### src/rtl/pipe_pkg.sv
// Shared encodings and defaults for the RV32I pipeline sequencer.
// Latency: n/a (declarations only); backpressure: n/a.
package pipe_pkg;

  typedef enum logic [1:0] {
    BOOT     = 2'd0,
    RUN      = 2'd1,
    MEM_WAIT = 2'd2
  } state_t;

  localparam logic [4:0] REG_ZERO = 5'd0;

  localparam int BOOT_CYCLES_DEF = 4;
  localparam int MEM_TIMEOUT_DEF = 255;

endpackage

### src/rtl/sat_counter.sv
// Event counter that sticks at all-ones instead of wrapping.
// Latency: count visible the cycle after i_inc; backpressure: none (i_inc is a pulse per event).
module sat_counter #(
  parameter int W = 32
) (
  input  logic         clk,
  input  logic         rstn,
  input  logic         i_inc,
  input  logic         i_clear,
  output logic [W-1:0] o_cnt
);

  logic [W-1:0] r_cnt;

  always_ff @(posedge clk or negedge rstn) begin
    if (!rstn) begin
      r_cnt <= '0;
    end else if (i_clear) begin
      r_cnt <= '0;
    end else if (i_inc && (r_cnt != '1)) begin
      r_cnt <= r_cnt + 1'b1;
    end
  end

  assign o_cnt = r_cnt;

endmodule

### src/rtl/pipe_hazard_ctrl.sv
// Pipeline sequencer: PC/IF/ID/EX stall, flush and hold from load-use, redirects, memory waits and boot hold.
// Latency: controls are combinational (zero cycles); backpressure: mem_req without mem_ready freezes the whole pipe.
module pipe_hazard_ctrl
  import pipe_pkg::*;
#(
  parameter int BOOT_CYCLES = BOOT_CYCLES_DEF,
  parameter int MEM_TIMEOUT = MEM_TIMEOUT_DEF,
  parameter int CNT_W       = 32
) (
  input  logic             clk,
  input  logic             rstn,
  input  logic             memread_ex,
  input  logic [4:0]       rd_ex,
  input  logic [4:0]       rs_id,
  input  logic [4:0]       rt_id,
  input  logic             use_rs_id,
  input  logic             use_rt_id,
  input  logic             branch_taken_ex,
  input  logic             jmp_ex,
  input  logic             jalr_ex,
  input  logic             mem_req,
  input  logic             mem_ready,
  output logic             pc_write,
  output logic             pc_sel_redirect,
  output logic             ifid_write,
  output logic             ifid_flush,
  output logic             idex_flush,
  output logic             pipe_hold,
  output logic             mem_err,
  output logic [CNT_W-1:0] stall_cnt,
  output logic [CNT_W-1:0] flush_cnt,
  output logic [CNT_W-1:0] memwait_cnt
);

  localparam int BW = (BOOT_CYCLES > 1) ? $clog2(BOOT_CYCLES) : 1;
  localparam int TW = $clog2(MEM_TIMEOUT + 1);
  localparam logic [BW-1:0] BOOT_LAST = BW'(BOOT_CYCLES - 1);
  localparam logic [TW-1:0] TIMEOUT_V = TW'(MEM_TIMEOUT);

  state_t        r_state;
  state_t        w_state_nxt;
  logic [BW-1:0] r_boot_cnt;
  logic [TW-1:0] r_wait_cnt;
  logic          r_mem_err;

  logic w_redirect;
  logic w_load_use;
  logic w_mem_wait;
  logic w_stall_evt;
  logic w_flush_evt;

  assign w_redirect = branch_taken_ex | jmp_ex | jalr_ex;
  assign w_load_use = memread_ex && (rd_ex != REG_ZERO) &&
                      ((use_rs_id && (rs_id == rd_ex)) || (use_rt_id && (rt_id == rd_ex)));
  // Once waiting, only mem_ready releases the hold; the frozen MEM op is still pending.
  assign w_mem_wait = (r_state == MEM_WAIT) ? !mem_ready : (mem_req && !mem_ready);

  always_comb begin
    w_state_nxt     = r_state;
    pc_write        = 1'b0;
    pc_sel_redirect = 1'b0;
    ifid_write      = 1'b0;
    ifid_flush      = 1'b0;
    idex_flush      = 1'b0;
    pipe_hold       = 1'b0;
    w_stall_evt     = 1'b0;
    w_flush_evt     = 1'b0;

    case (r_state)
      BOOT: begin
        ifid_flush = 1'b1;
        idex_flush = 1'b1;
        if (r_boot_cnt == BOOT_LAST) begin
          w_state_nxt = RUN;
        end
      end
      RUN, MEM_WAIT: begin
        if (w_mem_wait) begin
          pipe_hold   = 1'b1;
          w_state_nxt = MEM_WAIT;
        end else begin
          w_state_nxt = RUN;
          if (w_redirect) begin
            pc_write        = 1'b1;
            pc_sel_redirect = 1'b1;
            ifid_write      = 1'b1;
            ifid_flush      = 1'b1;
            idex_flush      = 1'b1;
            w_flush_evt     = 1'b1;
          end else if (w_load_use) begin
            idex_flush  = 1'b1;
            w_stall_evt = 1'b1;
          end else begin
            pc_write   = 1'b1;
            ifid_write = 1'b1;
          end
        end
      end
      default: begin
        w_state_nxt = BOOT;
      end
    endcase
  end

  always_ff @(posedge clk or negedge rstn) begin
    if (!rstn) begin
      r_state    <= BOOT;
      r_boot_cnt <= '0;
      r_wait_cnt <= '0;
      r_mem_err  <= 1'b0;
    end else begin
      r_state <= w_state_nxt;
      if (r_state == BOOT) begin
        r_boot_cnt <= r_boot_cnt + 1'b1;
      end
      // r_wait_cnt counts hold cycles already completed; this edge completes one more.
      if (pipe_hold) begin
        if (r_wait_cnt != TIMEOUT_V) begin
          r_wait_cnt <= r_wait_cnt + 1'b1;
        end
        if (r_wait_cnt == (TIMEOUT_V - 1'b1)) begin
          r_mem_err <= 1'b1;
        end
      end else begin
        r_wait_cnt <= '0;
      end
    end
  end

  assign mem_err = r_mem_err;

  sat_counter #(.W(CNT_W)) u_stall_cnt (
    .clk     (clk),
    .rstn    (rstn),
    .i_inc   (w_stall_evt),
    .i_clear (1'b0),
    .o_cnt   (stall_cnt)
  );

  sat_counter #(.W(CNT_W)) u_flush_cnt (
    .clk     (clk),
    .rstn    (rstn),
    .i_inc   (w_flush_evt),
    .i_clear (1'b0),
    .o_cnt   (flush_cnt)
  );

  sat_counter #(.W(CNT_W)) u_memwait_cnt (
    .clk     (clk),
    .rstn    (rstn),
    .i_inc   (pipe_hold),
    .i_clear (1'b0),
    .o_cnt   (memwait_cnt)
  );

endmodule

### config.mk
export PLATFORM = asap7
export DESIGN_NAME = pipe_hazard_ctrl
export DESIGN_NICKNAME = d
export VERILOG_FILES = /design/src/rtl/pipe_pkg.sv /design/src/rtl/sat_counter.sv /design/src/rtl/pipe_hazard_ctrl.sv
export SDC_FILE = /design/constraint.sdc
export NUM_CORES = 1
export LEC_CHECK = 0
export BUFFER_PORTS_ARGS = -buffer_cell BUFx3_ASAP7_75t_R
export CAP_MARGIN = 20
export CORE_MARGIN = 0.5
export CORE_UTILIZATION = 52
export CORNER = BC
export DETAILED_ROUTE_END_ITERATION = 8
export PLACE_DENSITY_LB_ADDON = 0.05
export SYNTH_ARGS = -nofsm -noshare
export SYNTH_HDL_FRONTEND = slang
export SYNTH_HIERARCHICAL = 1
export SYNTH_MINIMUM_KEEP_SIZE = 0
export SYNTH_SLANG_ARGS = --single-unit
### constraint.sdc
# times in ps, capacitances in fF
create_clock -name clk -period 260 [get_ports clk]
set_input_delay 39 -clock clk [delete_from_list [all_inputs] [get_ports clk]]
set_output_delay 39 -clock clk [all_outputs]
set_load 0.5 [all_outputs]
==> results of run 1 <==
## metal layers
layer | vias up | wire [um]
M1 | 3105 | -
M2 | 4565 | 812
M3 | 573 | 1220
M4 | 95 | 193
M5 | 0 | 66
M6 | 0 | 0
M7 | - | 0
## cell families after synthesis
family / count (synthesis)
xor+xnor: 18
other cells: 5
buf+inv: 159
simple gates: 273
compound gates: 182
flops: 109
## state kept, by name (all words and copies together), names as in the netlist
signal               flops
u_memwait_cnt/o_cnt     32
u_flush_cnt/o_cnt       32
mem_err                  1
r_wait_cnt               8
u_stall_cnt/o_cnt       32
r_state                  2
r_boot_cnt               2
## final cells by class
cell class,instances,area [um2],area share
clock buffers,12,1.560,0.01239
clock inverters,3,0.2916,0.002316
inverters,132,5.803,0.04610
multi-input cells,473,52.02,0.4132
flip-flops and latches,109,41.32,0.3282
well taps,102,2.974,0.02363
tie cells,118,5.161,0.04100
repair buffers,189,16.75,0.1331
## placed cells by master (no fill, tap or decap), types with 19 or more instances in the layout
cell type / n
BUFx3: 184
OR2x2: 27
OR5x1: 25
OR3x1: 58
INVx1: 130
OAI21x1: 19
DFFASRHQNx1: 109
TIEHIx1: 109
AO21x1: 54
OA21x2: 27
AND3x1: 22
NOR2x1: 40
OR4x1: 44
## what timing repair did
| item | CTS | global route |
|---|---|---|
| endpoints found under the setup margin | 1 | 4 |
| setup buffers | 1 | 0 |
| hold endpoints to repair | 0 | 6 |
| gates resized for setup | 0 | 1 |
| cloned | 0 | 0 |
| hold buffers | 0 | 1 |
## worst max path at each step
| stage | to | depth (start not counted) |
|---|---|---|
| final | u_flush_cnt/o_cnt[0]$_DFFE_PN0P_ | 5 |
| after CTS | pc_sel_redirect | 6 |
| after global routing | pc_sel_redirect | 6 |
| after global placement | u_stall_cnt/o_cnt[27]$_DFFE_PN0P_ | 9 |
| after floorplan | u_stall_cnt/o_cnt[20]$_DFFE_PN0P_ | 9 |
| after detailed placement | u_stall_cnt/o_cnt[27]$_DFFE_PN0P_ | 9 |
## report_power, final
| group | total (W) | internal (W) | switching (W) |
|---|---|---|---|
| clock | 0.000377 | 0.000162 | 0.000215 |
| combinational | 0.000360 | 0.000161 | 0.000199 |
| sequential | 0.000397 | 0.000381 | 0.0000160 |
| total | 0.00113 | 0.000703 | 0.000431 |
## per-stage QoR
step / std cells / power (W) / setup WS, ps / util
after floorplan: 859 / 0.0006687 / 2.220 / -
after global placement: 1121 / 0.0007531 / 4.843 / 0.6454
after detailed placement: 1121 / 0.0007583 / 2.782 / 0.6454
after CTS: 1137 / 0.001131 / 3.477 / 0.6555
after global routing: 1138 / 0.001170 / 0.8673 / 0.6562
final: 1138 / 0.001134 / 9.208 / 0.6562
==> metrics.txt, run 1 <==
Slowest-stage cell, CP=OR5x1; clk sink count=109; CTS Buf Count=9; Post-synth ARST share=1.000; drt wl/cell=2.015 um; number of library cell types mapped by synthesis=38; Final Hold Viols=0; Yosys reg bits=around 110; Mapped Avg Cell Area=0.1363 um2; later-pin clock latency in the skew report=52 ps; Setup crit end kind=register; flop2flop setup slack=9 ps; clock root buffer=BUFx4; first drt pass iteration count=4; Mapped Cells=746; Detailed Route WL=2293 um; cell leakage power=just under 70 nW; Port Buffer Count=127; largest net degree at the start of global routing=51; synth cell count leaders=INVx1, DFFASRHQNx1, OR3x1; Fmax achieved=3987 MHz; endpoints failing setup=0; Most Crowded Layer GR=M2; Yosys top cell by area=DFFASRHQNx1; CTS tree=done; Final HPWL DP=about 1700 um; post-synth top area share=0.4062; Post-DP Area=123.8 um2; count leader, synth=INVx1; share of cells above drive strength 1=0.3147; Final Net Count=1057; core area=around 190 um2; # diodes=0; minimum clock period=roughly 250 ps; CP delay by family, top=simple AND/OR/NAND/NOR gates; first-pass GRT wire length=~3700 um; # DRC=0; via count=8338; xor/xnor share of the synthesized area=0.02838; M4 usage=0.02940; Die Ht=14.99 um; clock-pin slew on the worst setup and hold paths=about 24 ps; CP Launch Point=u_flush_cnt/o_cnt[2]$_DFFE_PN0P_; maximum vdd ir drop=between 3 and 4 mV; RSZ-0062 raised after global routing=false; Seq/Total Area, Yosys=0.4062; dominant synthesized flop cell=DFFASRHQNx1; I/O pin cnt=128; clock tree buffer depth=2; Simple-Gate Fraction of Synth Area=0.2587; crit path launch type=register; Initial Util=0.5302; Slew headroom=0.4894; Slew @ Worst Pin=163.4 ps; gp weighted congestion=0.5807; H-tree depth=3; gr usage total=0.1250; max_cap viols=0; Compound-Gate Fraction of Synth Area=0.2238; CP Buf/Inv Count=0; final worst path period share=0.9646; antenna viol nets, final=0; PD cells=9011 nW/um2; Yosys warnings=35; number of global-route vias before repair=7755; critical path fanouts, max=21; Worst Reg2Reg Path Length in Cells=5; synthesized area=101.7 um2; Worst Skew=4.871 ps; fill count=approximately 1.1k; reg2reg start=u_flush_cnt/o_cnt[2]$_DFFE_PN0P_; Crit path required time=298 ps; Hold WS=about 1.8 ps; post-synthesis adder-cell area fraction=0; Area Growth Syn to Fin=23.77%; CP peak stage delay=around 54 ps; Die X=14.99 um; RR Endpoint=u_flush_cnt/o_cnt[0]$_DFFE_PN0P_; Synth area leaders=DFFASRHQNx1, INVx1, OR3x1, AO21x1, OR4x1; fin. max-slew vios=0; M3 Use GR=0.2666; Die Outline Area=224.6 um2; GR Util M2=0.2843; largest family of logic cells by synthesized area=simple AND/OR/NAND/NOR gates; FP Rows=51; Setup TNS=0 ps; grt total ovfl=0; status=finished clean; Worst Path Arrival=a little under 300 ps; critical path type=reg -> reg; CP cell instances=OR5x1, OR3x2, OA31x2, XNOR2x2, AND2x2; Avg Vias per Cell=7.327; Final Cell Area=125.9 um2; path type of the worst min-delay path=in -> async; Iteration-0 DRC Markers=202
Note: power is estimated with default switching activity, not from simulation.
==> run 2: changes to the inputs <==
- CORE_UTILIZATION: 52 -> 58
- clock period: 260 -> 251 ps (I/O delays scaled with it)
==> metrics.txt, run 2 (synthesized netlist as in run 1, its figures left out) <==
clock-pin slew on the worst setup and hold paths=22 ps (about the same); Post-DP Area=125.0 um2 (+0.93%); number of global-route vias before repair=7885 (+1.7%); Port Buffer Count=127 (unchanged); Die X=14.24 um (-5.0%); Initial Util=0.5956 (+0.06546); crit path launch type=register; Seq pwr share=0.345 (-0.005); clock share of power=0.327 (-0.005); antenna viol nets, final=0 (unchanged); filler-free cell count of the finished design=1155 (+1.5%); critical path fanouts, max=5 (-76%); Avg Vias per Cell=7.344 (+0.23%); gr usage total=0.1392 (+0.01422); cell leakage power=70.97 nW (+4.4%); RR Endpoint=u_stall_cnt/o_cnt[30]$_DFFE_PN0P_; maximum vdd ir drop=4.073 mV (+5.1%); switch share=0.3699 (-0.009900); core area=170.8 um2 (-11%); PD cells=9357 nW/um2 (+3.8%); via count=8482 (+1.7%); H-tree depth=3 (unchanged); share of cells above drive strength 1=0.3314 (+0.01677); CTS tree=done; drt wl/cell=1.961 um (-2.7%); Final HPWL DP=1721 um (-0.50%); Die Ht=14.24 um (-5.0%); Final Util=0.7488 (+0.09263); clk sink count=109 (unchanged); Die Outline Area=202.8 um2 (-9.7%); later-pin clock latency in the skew report=51 ps (about the same); NetSw=0.0004426 W (+2.7%); clock tree buffer depth=2 (unchanged); critical path type=reg -> reg; fin. max-slew vios=0 (unchanged); commonest non-fill, non-tap cell in the layout=BUFx3; first drt pass iteration count=4 (unchanged); status=finished clean; Final Cell Area=127.9 um2 (+1.6%); Iteration-0 DRC Markers=211 (+4.5%); Worst Skew=4.330 ps (-0.5405 ps); Setup TNS=0 ps (unchanged); Worst Path Arrival=292 ps (+3 ps); Setup crit end kind=register; reg2reg start=r_state[1]$_DFFE_PN0P_; RSZ-0062 raised after global routing=false; Final Net Count=1079 (+2.1%); Slew @ Worst Pin=135.5 ps (-27.84 ps); FP Rows=48 (-5.9%); clock root buffer=BUFx4; grt total ovfl=0 (unchanged); Area Growth Syn to Fin=25.72%; # diodes=0 (unchanged); path type of the worst min-delay path=in -> async; Hold WS=5.467 ps (+3.671 ps); Final Hold Viols=0 (unchanged); minimum clock period=244.6 ps (-6.202 ps); fill count=901 (-18%); Worst Reg2Reg Path Length in Cells=9 (+4); commonest cells after routing, fill and taps aside=BUFx3, INVx1, DFFASRHQNx1, TIEHIx1, OR3x1; flop2flop setup slack=6 ps (-3 ps); Combinational Power Share=0.328 (+0.010); first-pass GRT wire length=3655 um (-2.0%); Fmax achieved=4088 MHz (+2.5%); max_cap viols=0 (unchanged); # DRC=0 (unchanged); CTS Buf Count=9 (unchanged); final worst path period share=0.9745 (+0.009876); endpoints failing setup=0 (unchanged); P_int=0.0007538 W (+7.2%); Slew headroom=0.5764 (+0.08701); Crit path required time=298 ps (about the same); gp weighted congestion=0.5912 (+1.8%); I/O pin cnt=128 (unchanged); largest net degree at the start of global routing=47 (-7.8%); placed cell count=1130 (+0.80%); Detailed Route WL=2265 um (-1.2%)
## run 2: timing repair
action	CTS	global route
hold endpoints to repair	5	0
hold buffers	1	0
setup buffers	0	7
setup endpoints to repair	0	12
resized for setup	0	1
## run 2: power by group through the flow
stage,Clock (W),Combinational (W),Sequential [W]
6_report,0.000391,0.000393,0.000413
3_5_place_dp,0,0.000359,0.000426
2_1_floorplan,0,0.000265,0.000427
4_1_cts,0.000392,0.000361,0.000413
5_1_grt,0.000409,0.000407,0.000415
3_3_place_gp,0,0.000355,0.000425
## run 2: how the worst max path moves through the flow
stage,startpoint,end,slack (ps),depth (start not counted)
finish,r_state[1]$_DFFE_PN0P_,u_stall_cnt/o_cnt[30]$_DFFE_PN0P_,6,9
global route,r_state[1]$_DFFE_PN0P_,u_stall_cnt/o_cnt[30]$_DFFE_PN0P_,1,9
CTS,r_state[0]$_DFFE_PN0P_,u_flush_cnt/o_cnt[29]$_DFFE_PN0P_,3,9
detailed placement,rd_ex[4],u_stall_cnt/o_cnt[27]$_DFFE_PN0P_,-5,9
global placement,rd_ex[4],u_stall_cnt/o_cnt[27]$_DFFE_PN0P_,-0.8,9
floorplan,rd_ex[4],u_stall_cnt/o_cnt[27]$_DFFE_PN0P_,0.9,8
## run 2: layer usage
layer,wire length [um],global-route usage,vias up,part of all wire
M1,-,-,3153,-
M2,741,0.3142,4542,0.33
M3,1192,0.2977,686,0.53
M4,253,0.03038,101,0.11
M5,77,0.03700,0,0.034
M6,0,0,0,0
M7,0,0,-,0
## run 2: final cells by class
type	count	area (um2)	area share
flip-flops and latches	109	41.32	0.3231
clock buffers	14	1.750	0.01368
clock inverters	2	0.1604	0.001254
well taps	96	2.799	0.02189
repair buffers	210	18.65	0.1458
tie cells	118	5.161	0.04036
inverters	132	5.803	0.04538
multi-input cells	474	52.23	0.4084
## run 2: worst max-delay path, stage by stage (launching register included)
cell and delay [ps]:
DFFASRHQNx1 51, INVx1 14, AND3x2 25, OR2x2 20, AND4x2 31, INVx2 10
OR4x1 27, BUFx3 17, OR3x4 32, AND3x1 13
## run 2: metrics by stage
step | power (W) | worst slack [ps]
global placement | 0.0007796 | -0.8393
CTS | 0.001166 | 2.729
finish | 0.001196 | 6.411
detailed placement | 0.0007851 | -5.101
global route | 0.001231 | 1.308
floorplan | 0.0006927 | 0.8720
